==> config.mk <==
export PLATFORM = asap7
export DESIGN_NAME = pu_div_queued
export DESIGN_NICKNAME = d
export VERILOG_FILES = /design/src/rtl/pu_div_queued.sv
export SDC_FILE = /design/constraint.sdc
export NUM_CORES = 1
export LEC_CHECK = 0
export BUFFER_PORTS_ARGS = -buffer_cell BUFx3_ASAP7_75t_R
export CAP_MARGIN = 20
export CORE_AREA = 1 1 26 26.2
export CORNER = BC
export CTS_CLUSTER_DIAMETER = 20
export DETAILED_ROUTE_END_ITERATION = 8
export DIE_AREA = 0 0 27 27.2
export PLACE_DENSITY = 0.9
export REMOVE_ABC_BUFFERS = 1
export SYNTH_ARGS = -nofsm -noshare
export SYNTH_HDL_FRONTEND = slang
export SYNTH_SLANG_ARGS = --single-unit
==> constraint.sdc <==
# times in ps, capacitances in fF
create_clock -name clk -period 580 [get_ports clk]
set_clock_uncertainty 15 [all_clocks]
set_input_delay 0 -clock clk [delete_from_list [all_inputs] [get_ports clk]]
set_output_delay 0 -clock clk [all_outputs]
set_load 1 [all_outputs]
==> src/rtl/pu_div_queued.sv <==
`default_nettype none
// ============================================================================
// Module      : pu_div_queued
// Description : Queued signed/unsigned restoring divider PU for the NITTA bus.
//               It has a configurable radix, a result FIFO and invalid flags.
// Revision    : 1.0 - initial release
// ============================================================================
module pu_div_queued #(
    parameter int DATA_WIDTH      = 32,
    parameter int ATTR_WIDTH      = 4,
    parameter int INVALID         = 0,
    parameter int STEPS_PER_CYCLE = 1,
    parameter int QUEUE_DEPTH     = 4,
    parameter int SIGNED          = 1
) (
    input  logic                  clk,
    input  logic                  rst,
    input  logic                  signal_wr,
    input  logic                  signal_sel,
    input  logic [DATA_WIDTH-1:0] data_in,
    input  logic [ATTR_WIDTH-1:0] attr_in,
    input  logic                  signal_oe,
    input  logic                  res_select,
    input  logic                  signal_pop,
    output logic [DATA_WIDTH-1:0] data_out,
    output logic [ATTR_WIDTH-1:0] attr_out,
    output logic                  busy,
    output logic                  full
);

    localparam int c_K     = DATA_WIDTH / STEPS_PER_CYCLE;
    localparam int c_CNT_W = $clog2(c_K + 1);
    localparam int c_PTR_W = $clog2(QUEUE_DEPTH);

    localparam logic [1:0] c_ST_IDLE = 2'd0;
    localparam logic [1:0] c_ST_RUN  = 2'd1;
    localparam logic [1:0] c_ST_FIX  = 2'd2;

    logic [DATA_WIDTH-1:0] r_dvd;
    logic                  r_dvd_inv;
    logic                  r_pend_vld;
    logic [DATA_WIDTH-1:0] r_pend_a;
    logic [DATA_WIDTH-1:0] r_pend_b;
    logic                  r_pend_inv;

    logic [1:0]            r_state;
    logic [1:0]            w_state_nx;
    logic [c_CNT_W-1:0]    r_cnt;
    logic [DATA_WIDTH-1:0] r_rem;
    logic [DATA_WIDTH-1:0] r_quo;
    logic [DATA_WIDTH-1:0] r_dvs;
    logic [DATA_WIDTH-1:0] r_orig;
    logic                  r_a_neg;
    logic                  r_b_neg;
    logic                  r_dz;
    logic                  r_inv;

    logic                  w_push;
    logic                  w_load;
    logic                  w_pop;
    logic                  w_accept;
    logic                  w_full;
    logic                  w_empty;

    logic                  w_a_neg;
    logic                  w_b_neg;
    logic [DATA_WIDTH-1:0] w_a_mag;
    logic [DATA_WIDTH-1:0] w_b_mag;
    logic                  w_dz;
    logic                  w_ovf;

    logic [DATA_WIDTH-1:0] w_rem_n;
    logic [DATA_WIDTH-1:0] w_quo_n;
    logic [DATA_WIDTH:0]   w_sh;

    logic [DATA_WIDTH-1:0] w_res_quo;
    logic [DATA_WIDTH-1:0] w_res_rem;
    logic                  w_res_inv;

    logic [DATA_WIDTH-1:0] r_q_quo [QUEUE_DEPTH];
    logic [DATA_WIDTH-1:0] r_q_rem [QUEUE_DEPTH];
    logic                  r_q_inv [QUEUE_DEPTH];
    logic [c_PTR_W-1:0]    r_wr_ptr;
    logic [c_PTR_W-1:0]    r_rd_ptr;
    logic [c_PTR_W:0]      r_count;

    logic                  w_unused_attr;

    assign w_unused_attr = ^attr_in;

    assign w_full   = (r_count == (c_PTR_W + 1)'(QUEUE_DEPTH));
    assign w_empty  = (r_count == '0);
    assign w_pop    = signal_pop && !w_empty;
    // A divisor write may refill the slot on the very edge the engine drains it.
    assign w_accept = signal_wr && signal_sel && (!r_pend_vld || w_load);
    assign busy     = r_pend_vld;
    assign full     = w_full;

    // Operand preparation from the pending slot
    assign w_a_neg = (SIGNED != 0) && r_pend_a[DATA_WIDTH-1];
    assign w_b_neg = (SIGNED != 0) && r_pend_b[DATA_WIDTH-1];
    assign w_a_mag = w_a_neg ? -r_pend_a : r_pend_a;
    assign w_b_mag = w_b_neg ? -r_pend_b : r_pend_b;
    assign w_dz    = (r_pend_b == '0);
    assign w_ovf   = (SIGNED != 0) && (r_pend_a == {1'b1, {(DATA_WIDTH-1){1'b0}}})
                     && (r_pend_b == {DATA_WIDTH{1'b1}});

    always_ff @(posedge clk) begin
        if (rst) begin
            r_dvd      <= '0;
            r_dvd_inv  <= 1'b0;
            r_pend_vld <= 1'b0;
            r_pend_a   <= '0;
            r_pend_b   <= '0;
            r_pend_inv <= 1'b0;
        end else begin
            if (signal_wr && !signal_sel) begin
                r_dvd     <= data_in;
                r_dvd_inv <= attr_in[INVALID];
            end
            if (w_accept) begin
                r_pend_vld <= 1'b1;
                r_pend_a   <= r_dvd;
                r_pend_b   <= data_in;
                r_pend_inv <= r_dvd_inv | attr_in[INVALID];
            end else if (w_load) begin
                r_pend_vld <= 1'b0;
            end
        end
    end

    always_comb begin
        w_state_nx = r_state;
        w_push     = 1'b0;
        w_load     = 1'b0;
        case (r_state)
            c_ST_IDLE: begin
                if (r_pend_vld) begin
                    w_load     = 1'b1;
                    w_state_nx = c_ST_RUN;
                end
            end
            c_ST_RUN: begin
                if (r_cnt == c_CNT_W'(1)) begin
                    w_state_nx = c_ST_FIX;
                end
            end
            c_ST_FIX: begin
                if (!w_full || w_pop) begin
                    w_push = 1'b1;
                    if (r_pend_vld) begin
                        w_load     = 1'b1;
                        w_state_nx = c_ST_RUN;
                    end else begin
                        w_state_nx = c_ST_IDLE;
                    end
                end
            end
            default: w_state_nx = c_ST_IDLE;
        endcase
    end

    always_ff @(posedge clk) begin
        if (rst) begin
            r_state <= c_ST_IDLE;
            r_cnt   <= '0;
        end else begin
            r_state <= w_state_nx;
            if (w_load) begin
                r_cnt <= c_CNT_W'(c_K);
            end else if (r_state == c_ST_RUN) begin
                r_cnt <= r_cnt - c_CNT_W'(1);
            end
        end
    end

    // STEPS_PER_CYCLE unrolled restoring steps; the dividend shifts out of r_quo
    always_comb begin
        w_rem_n = r_rem;
        w_quo_n = r_quo;
        w_sh    = '0;
        for (int i = 0; i < STEPS_PER_CYCLE; i++) begin
            w_sh    = {w_rem_n, w_quo_n[DATA_WIDTH-1]};
            w_quo_n = {w_quo_n[DATA_WIDTH-2:0], 1'b0};
            if (w_sh >= {1'b0, r_dvs}) begin
                w_sh       = w_sh - {1'b0, r_dvs};
                w_quo_n[0] = 1'b1;
            end
            w_rem_n = w_sh[DATA_WIDTH-1:0];
        end
    end

    always_ff @(posedge clk) begin
        if (w_load) begin
            r_rem   <= '0;
            r_quo   <= w_a_mag;
            r_dvs   <= w_b_mag;
            r_orig  <= r_pend_a;
            r_a_neg <= w_a_neg;
            r_b_neg <= w_b_neg;
            r_dz    <= w_dz;
            r_inv   <= r_pend_inv | w_dz | w_ovf;
        end else if (r_state == c_ST_RUN) begin
            r_rem <= w_rem_n;
            r_quo <= w_quo_n;
        end
    end

    // MIN/-1 needs no special case: negating the MIN magnitude yields MIN again
    assign w_res_quo = r_dz ? '0 : ((r_a_neg ^ r_b_neg) ? -r_quo : r_quo);
    assign w_res_rem = r_dz ? r_orig : (r_a_neg ? -r_rem : r_rem);
    assign w_res_inv = r_inv;

    always_ff @(posedge clk) begin
        if (w_push) begin
            r_q_quo[r_wr_ptr] <= w_res_quo;
            r_q_rem[r_wr_ptr] <= w_res_rem;
            r_q_inv[r_wr_ptr] <= w_res_inv;
        end
    end

    always_ff @(posedge clk) begin
        if (rst) begin
            r_wr_ptr <= '0;
            r_rd_ptr <= '0;
            r_count  <= '0;
        end else begin
            if (w_push) begin
                r_wr_ptr <= r_wr_ptr + c_PTR_W'(1);
            end
            if (w_pop) begin
                r_rd_ptr <= r_rd_ptr + c_PTR_W'(1);
            end
            case ({w_push, w_pop})
                2'b10:   r_count <= r_count + (c_PTR_W + 1)'(1);
                2'b01:   r_count <= r_count - (c_PTR_W + 1)'(1);
                default: r_count <= r_count;
            endcase
        end
    end

    always_comb begin
        data_out = '0;
        attr_out = '0;
        if (signal_oe) begin
            if (w_empty) begin
                attr_out[INVALID] = 1'b1;
            end else begin
                data_out          = res_select ? r_q_rem[r_rd_ptr] : r_q_quo[r_rd_ptr];
                attr_out[INVALID] = r_q_inv[r_rd_ptr];
            end
        end
    end

endmodule
`default_nettype wire

==> qor.yml, run 1 <==
outcome: "finished, violations left"
violations: "slew limit"
first_pass_iters: 5
grt_pass1_vias: 27280
io_buffers: 74
synth_comb_area_leader: "compound AO/OA/AOI/OAI gates"
synth_cell_type_count: 48
finalSetupTns_ps: 0
grt_max_degree: 118
drive_gt1_frac: 0.3843
multiInputGateArea_um2: 230.3
synthesis.area_um2: 408.4
r2r-start: "r_rem[5]$_SDFFE_PP0P_"
ant_nets: 0
p_comb_frac: 0.444
synth.area.top_cells: "DFFHQNx1, AO21x1, OA211x2, NAND2x1, OA21x2"
ys_seq_area_frac: 0.3620
track_usage: 0.1387
p_leak_nw: 300.1
crit_family: "compound AO/OA/AOI/OAI gates"
p_per_area_nw_per_um2: 12080
max-vdd-ir-drop_uv: 5113
gr-total-overflow: 0
cp_max_fo: 117
htreeDepth: 1
cts_setup_buffers: 0
cp-end-kind: "output pin"
dp.cells: 3282
yosysWarnings: 1
vias: 30120
crit_required_ps: 565
grt_pass1_wl_mm: 13.65
worstPathCellList: "BUFx6f > OA211x2 > OR3x1 > OA211x2 > BUFx3"
hold_path.class: "in2reg"
fp.dieH_um: 27.20
cp.depth: 5
cts_root_buf: "BUFx8"
rows: 93
hold_viol_final: 0
core-area_um2: 626.4
synth-xor-area-share: 0.05551
clock-sinks: 507
switching_power_w: 0.001847
setup_viol: 0
clk_latency_ps: 79
drt_iter0_drc: 803
cts_tree: "built"
yosysTopAreaCellShare: 0.3620
die-area_um2: 734.4
switching_share: 0.3495
cts_resized: 0
syn2layout_area_growth_pct: 7.151
r2r_end: "r_rem[27]$_SDFFE_PP0P_"
seqPwrFrac: 0.363
place_ws_ps: 167.8
min_from: "signal_sel"
finalCritPeriodShare: 0.8438
viasPerCell: 8.325
stdcell_count: 3618
n_antenna_cell: 0
drt-total-wl_mm: 8.743
maxCapViolations: 0
wl_per_cell_um: 2.417
start_kind: "flip-flop"
cp_slowest_stage_delay_ps: 87
cts_buffers: 26
cpMostUsedCell: "OA211x2"
synthCells: 3248
io_pins: 81
post-route-drc-count: 0
fmax_mhz: 2043
synthSimpleGateAreaFrac: 0.2276
clockBufferDepth: 3
cpMaxStageDelayCell: "DFFHQNx3"
p_int_w: 0.003437
synth_fa_ha_area_frac: 0.004998
globalplace.congestion: 0.6101
crit_end: "data_out[17]"
min_period_ps: 489.4
critPathBufInv: 2
p_clk_frac: 0.194
setup_ws_ps: 90.58
synth_top_area_cell: "DFFHQNx1"
maxSlewViolCount: 63
grt_setup_unrepaired: "no"
synth-seq-cells: 507
r2r_setup_slack_ps: 145
worst_ep_arrival_time_ps: 474
fill_cells: 2853
fp.dieW_um: 27
place_hpwl_mm: 5.701
regArea_um2: 147.9
start_util: 0.6519
synth_compound_area_frac: 0.2754
path_clk_slew_ps: 16
avgSynthCellArea_um2: 0.1257
maxSlewHeadroom: -0.08116
final_net_count: 3458
rr_worst_depth: 9
path_class: "reg2out"
tightest_slew_ps: 346.0
## stage by stage
stage          instance area [µm²]  utilization  hold slack, ps  power [W]
6_report                     437.6       0.6986           4.132   0.005284
5_1_grt                      437.6       0.6986           3.497   0.005395
4_1_cts                      437.3       0.6981          0.7384   0.005244
3_5_place_dp                 404.4       0.6455          -3.585   0.004221
3_3_place_gp                 404.4       0.6455          -4.169   0.004179
2_1_floorplan                389.5            -          -20.27   0.003972
## tightest hold or removal path, stage by stage
cell    delay [ps]
BUFx2           10
BUFx3           11
BUFx2           12
AND2x2          14
BUFx2           13
AO21x1          12
BUFx2           12
AND2x2          12
BUFx2           12
## area by class of cell
type                    instances  area share
flip-flops and latches        507      0.3380
multi-input cells            2226      0.5263
well taps                     186     0.01239
clock buffers                  38     0.02489
repair buffers                390     0.06980
clock inverters                 8    0.002266
inverters                     260     0.02602
tie cells                       3   0.0002999
## power groups by stage
stage / Clock, W / Combinational [W] / Sequential (W)
5_1_grt: 0.00105 / 0.00242 / 0.00193
3_5_place_dp: 0 / 0.00226 / 0.00196
4_1_cts: 0.00102 / 0.00231 / 0.00191
2_1_floorplan: 0 / 0.00205 / 0.00192
6_report: 0.00102 / 0.00235 / 0.00192
3_3_place_gp: 0 / 0.00223 / 0.00195
## kinds of logic (layout without fill, tap and decap cells)
kind of cell / after synthesis / in the layout
other: 1 / 3
adders and majority gates: 15 / 15
buffers and inverters: 514 / 696
and+or+nand+nor: 1019 / 1019
xor gates and xnor gates: 141 / 141
AOI/OAI and AO/OA: 1051 / 1051
DFF: 507 / 507
## cell usage after synthesis (all sizes together)
master and n:
XOR2 35, OA222 1, AO31 5, AOI22 2, AO32 36, NAND3 3, OA31 9, AO22 13
XNOR2 106, BUF 254, AOI21 50, OR2 73, AOI221 1, OA211 252, OR4 10, MAJ 14
AND2 176, OAI22 13, FA 1, OA21 173, DFFHQN 507, NAND2 276, AO21 389, AND5 17
OR5 3, AOI211 2, OAI21 78, AND4 36, AO211 5, NOR3 7, TIELO 1, AO221 19
OA22 3, NOR2 185, INV 260, OR3 102, AND3 131
## state kept, by name, summed over array words and instances (netlist names), 2 cells and up, named ones only
signal / count
r_pend_a: 32
r_dvs: 32
r_dvd: 32
r_q_rem: 128
r_cnt: 6
r_wr_ptr: 2
r_q_inv: 4
r_state: 2
r_rem: 32
r_pend_b: 32
r_q_quo: 128
r_orig: 32
r_rd_ptr: 2
r_count: 3
r_quo: 32
## how the worst min path moves through the flow
stage	endpoint	slack (ps)	cells past startpoint
2_1_floorplan	r_count[1]$_SDFFE_PP0P_	-20	1
3_3_place_gp	r_count[1]$_SDFFE_PP0P_	-4	2
3_5_place_dp	r_count[1]$_SDFFE_PP0P_	-4	2
4_1_cts	busy$_SDFFE_PP0P_	0.7	9
5_1_grt	r_count[1]$_SDFFE_PP0P_	3	9
6_report	busy$_SDFFE_PP0P_	4	9
## timing repair
action,in CTS,in global routing
hold buffers,289,0
setup endpoints to repair,0,0
hold endpoints to repair,94,0
## layout by cell type, fill, tap and decap left out, drive strengths merged, types with 2 or more instances in the layout
| master | count |
|---|---|
| AND2 | 176 |
| NOR3 | 7 |
| XOR2 | 35 |
| AO221 | 19 |
| DFFHQN | 507 |
| XNOR2 | 106 |
| NAND3 | 3 |
| NOR2 | 185 |
| MAJ | 14 |
| NAND2 | 276 |
| OA21 | 173 |
| TIELO | 3 |
| OR2 | 73 |
| BUF | 428 |
| OAI22 | 13 |
| AND5 | 17 |
| AO32 | 36 |
| AOI22 | 2 |
| INV | 267 |
| AND3 | 131 |
| OR4 | 10 |
| AO31 | 5 |
| AOI211 | 2 |
| OR3 | 102 |
| AO22 | 13 |
| OA22 | 3 |
| OAI21 | 78 |
| AO211 | 5 |
| AND4 | 36 |
| OA211 | 252 |
| AOI21 | 50 |
| OR5 | 3 |
| AO21 | 389 |
| OA31 | 9 |
## routing by layer
metal / track usage / vias up / routed length, µm
M7: 0 / - / 0
M6: 0 / 0 / 0
M5: 0.01633 / 0 / 138
M4: 0.01999 / 150 / 1061
M3: 0.3104 / 2223 / 4558
M2: 0.3210 / 16300 / 2984
M1: - / 11450 / -
Power figures use the tool's default switching activity.
==> inputs of run 2 (changes only) <==
CORE_AREA = 1 1 26.6 26.8   (was 1 1 26 26.2)
DIE_AREA = 0 0 27.6 27.8   (was 0 0 27 27.2)
PLACE_DENSITY = 0.87   (was 0.9)
clock period = 454 ps   (was 580 ps; I/O delays follow)
==> run 2 against run 1 <==
Register-to-register slack worse by 66 ps. Largest power group unchanged. Clock power up 23%. The flow now finishes without violations. Non-clock buffer count up 14. Critical path depth unchanged. Utilization down 2.7 points. Combinational power up 27%.
==> qor.yml, run 2 (synthesis gave the netlist of run 1 again) <==
vias: 29800
hold_viol_final: 0
clk_latency_ps: 80
setup_viol: 0
drt-total-wl_mm: 8.671
fill_cells: 3178
r2r-start: "r_rem[3]$_SDFFE_PP0P_"
die-area_um2: 767.3
grt_pass1_wl_mm: 13.55
cts_root_buf: "BUFx8"
reg_top3: "r_q_quo x128, r_q_rem x128"
clockBufferDepth: 3
io_buffers: 74
crit_required_ps: 439
cp-end-kind: "output pin"
grt_setup_unrepaired: "no"
final_common_cell: "DFFHQNx1"
hold_path.class: "in2reg"
post-route-drc-count: 0
regArea_um2: 147.9
cts_setup_buffers: 0
fp.dieW_um: 27.60
worst_ep_arrival_time_ps: 413
tightest_slew_ps: 254.3
drt_iter0_drc: 797
grt_max_degree: 127
setup_ws_ps: 26.50
track_usage: 0.1320
maxCapViolations: 0
globalplace.congestion: 0.6152
first_pass_iters: 4
start_kind: "flip-flop"
drive_gt1_frac: 0.3868
rows: 95
viasPerCell: 8.088
ant_nets: 0
path_clk_slew_ps: 19
gr-total-overflow: 0
place_hpwl_mm: 5.898
wl_per_cell_um: 2.354
maxSlewViolCount: 0
rr_worst_depth: 10
whs_path_depth: 9
p_leak_nw: 300.8
htreeDepth: 1
grt_pass1_vias: 27120
fmax_mhz: 2339
max-vdd-ir-drop_uv: 5921
cts_tree: "built"
p_per_area_nw_per_um2: 15220
n_antenna_cell: 0
finalPower_w: 0.006693
maxSlewHeadroom: 0.2053
path_class: "reg2out"
fp.dieH_um: 27.80
core-area_um2: 655.2
clock-sinks: 507
start_util: 0.6234
cts_buffers: 26
final_net_count: 3472
multiInputGateArea_um2: 230.3
finalCritPeriodShare: 0.9416
io_pins: 81
min_from: "signal_sel"
r2r_setup_slack_ps: 79
place_ws_ps: 85.63
outcome: "completed"
syn2layout_area_growth_pct: 7.651
final_cell_mix: "DFFHQNx1, AO21x1, BUFx2"
min_period_ps: 427.5
cp_max_fo: 126
-- run 2: cell types whose count changed in the layout (fill, tap and decap cells not counted), moves of 2 or more --
cell	previous run	this run
BUFx3	92	103
BUFx2	290	296
BUFx6f	8	11
INVx3	5	2
BUFx12	4	2
BUFx4f	3	5
-- run 2: timing repair --
item	in CTS	in global routing
endpoints found under the hold margin	85	0
hold buffers	290	0
gates resized for setup	0	0
-- run 2: power by group --
group          internal [W]  switching, W
clock              0.000655      0.000599
combinational       0.00161       0.00138
sequential          0.00208      0.000371
-- run 2: layer usage --
layer	wire, µm	share of wire	track usage
M2	3062	0.35	0.3081
M4	930	0.11	0.01579
M5	126	0.015	0.01348
M7	0	0	0
M3	4549	0.52	0.2968
M6	1	0.00012	0
-- run 2: final timing paths --
check / to
worst max register to register: r_rem[27]$_SDFFE_PP0P_
worst max-delay path: data_out[21]
worst min-delay path: busy$_SDFFE_PP0P_
worst min register to register: r_q_inv[2]$_DFFE_PP_
-- run 2: final cells by class --
type                       count  area share
tie                            3   0.0002985
timing repair buffer         404     0.07223
multi-input combinational   2226      0.5239
clock inverter                 4    0.001393
inverter                     260     0.02590
sequential                   507      0.3364
tap                          238     0.01579
clock buffer                  42     0.02408
-- run 2: metrics by stage --
stage / std cells / TNS, ps / cell area, µm² / hold slack (ps) / util
final: 3684 / 0 / 439.6 / 6.571 / 0.6711
after global routing: 3684 / 0 / 439.6 / 6.684 / 0.6711
after CTS: 3684 / 0 / 439.6 / 1.076 / 0.6711
after detailed placement: 3348 / 0 / 407.3 / -4.346 / 0.6217
after global placement: 3348 / 0 / 407.3 / -4.458 / 0.6217
after floorplan: 2996 / -20464 / 389.5 / -20.27 / -
-- run 2: critical path: stages, from the launching register on --
cell and delay, ps:
DFFHQNx3 80, BUFx6f 45, OA211x2 76, OR3x1 21
OA211x2 26, BUFx3 14
==> inputs of run 3 (changes only) <==
CORE_AREA = 1 1 25.4 28.1   (was 1 1 26.6 26.8)
DIE_AREA = 0 0 26.4 29.1   (was 0 0 27.6 27.8)
==> run 3 against run 2 <==
Via count is 0.30% higher. Utilization shrank 0.23 points. Final area about the same. First-iteration DRC count decreased by 6.3%. Clock power about the same. Clock-buffer cell count fell by 2. Setup slack better by 28 ps. Register-to-register slack worse by 11 ps. Combinational power about the same. Hold slack lost 5.0 ps. Critical endpoint is now data_out[22].
==> qor.yml, run 3 (synthesis gave the netlist of run 1 again) <==
dp.cells: 3319
ant_nets: 0
hold_viol_final: 0
post-route-util: 0.6688
drive_gt1_frac: 0.3884
fmax_mhz: 2504
setup_ws_ps: 54.63
drt_iter0_drc: 747
maxSlewViolCount: 0
fp.dieW_um: 26.40
maxCapViolations: 0
wl_m3_mm: 4.557
grt_max_degree: 75
grt_pass1_vias: 27280
cp-end-kind: "output pin"
post_dp_cell_area_um2: 407.3
rows: 100
hold_path.class: "in2reg"
finalPower_w: 0.006715
grt_pass1_wl_mm: 13.55
r2r-start: "r_rem[14]$_SDFFE_PP0P_"
htreeDepth: 1
post-route-drc-count: 0
crit_required_ps: 439
vias: 29890
whs_endpoint: "r_pend_b[29]$_SDFFE_PP0P_"
start_kind: "flip-flop"
cts_root_buf: "BUFx8"
io_pins: 81
clock-sinks: 507
viasPerCell: 8.177
holdBufCountCts: 291
stdcell_count: 3655
cts_setup_buffers: 0
dr.max_layer_used: "M7"
final_area_um2: 439.7
start_util: 0.6211
rr_worst_depth: 10
min_period_ps: 399.4
setup_viol: 0
place_ws_ps: 86.14
r2r_end: "r_rem[1]$_SDFFE_PP0P_"
wl_m2_mm: 2.968
io_buffers: 74
final_net_count: 3481
wl_per_cell_um: 2.359
path_clk_slew_ps: 17
worst_ep_arrival_time_ps: 384
finalCritPeriodShare: 0.8797
fp.dieH_um: 29.10
place_hpwl_mm: 5.959
core-area_um2: 657.6
final_common_cell: "DFFHQNx1"
min_from: "data_in[29]"
track_usage: 0.1305
n_antenna_cell: 0
max-vdd-ir-drop_uv: 7399
clk_latency_ps: 78
cts_resized: 0
regArea_um2: 147.9
syn2layout_area_growth_pct: 7.676
p_per_area_nw_per_um2: 15270
clockBufferDepth: 3
die-area_um2: 768.2
multiInputGateArea_um2: 230.3
outcome: "completed"
gr-total-overflow: 0
tightest_slew_ps: 205.7
r2r_setup_slack_ps: 68
globalplace.congestion: 0.6411
whs_path_depth: 8
cts_buffers: 25
p_leak_nw: 302.9
final_cell_mix: "DFFHQNx1, AO21x1, BUFx2"
cp_max_fo: 74
reg_top3: "r_q_quo x128, r_q_rem x128"
path_class: "reg2out"
cts_tree: "built"
first_pass_iters: 6
routed-wl-m4_um: 906
fill_cells: 3164
maxSlewHeadroom: 0.3572
drt-total-wl_mm: 8.623
grt_setup_unrepaired: "no"
run 3: worst max-delay path by stage:
stage	cells past startpoint	slack [ps]	endpoint	start
after floorplan	4	-240	data_out[10]	flip-flop
after global placement	10	88	r_rem[2]$_SDFFE_PP0P_	r_rem[14]$_SDFFE_PP0P_
after detailed placement	10	86	r_rem[2]$_SDFFE_PP0P_	r_rem[14]$_SDFFE_PP0P_
after CTS	10	86	r_rem[1]$_SDFFE_PP0P_	r_rem[14]$_SDFFE_PP0P_
after global routing	5	65	data_out[22]	flip-flop
final	5	55	data_out[22]	flip-flop
run 3: area by class of cell:
cell class,instances,area share
timing repair buffer,414,0.07483
clock inverter,5,0.001160
multi-input combinational,2226,0.5238
inverter,260,0.02589
sequential,507,0.3364
clock buffer,40,0.02444
tie,3,0.0002984
tap,200,0.01326
run 3: metal layers:
metal,global-route usage,up-vias
M6,0.00008013,3
M3,0.2917,1919
M4,0.01809,154
M7,0.001864,-
M2,0.2983,16320
M1,-,11490
M5,0.01975,3
run 3: worst max-delay path, stage by stage (launching register included):
cell and delay, ps:
DFFHQNx3 84, BUFx6f 40, OA211x2 53, OR3x1 20, OA211x2 26, BUFx3 14
run 3: power by group:
group / total [W] / internal, W / switching (W)
Clock: 0.00127 / 0.000676 / 0.000597
Combinational: 0.00300 / 0.00162 / 0.00138
Sequential: 0.00244 / 0.00208 / 0.000365
run 3: stage by stage:
stage,setup TNS [ps],hold WS (ps)
finish,0,1.599
global route,0,0.3317
CTS,0,0.4439
detailed placement,0,-4.116
global placement,0,-4.379
floorplan,-20464,-20.27
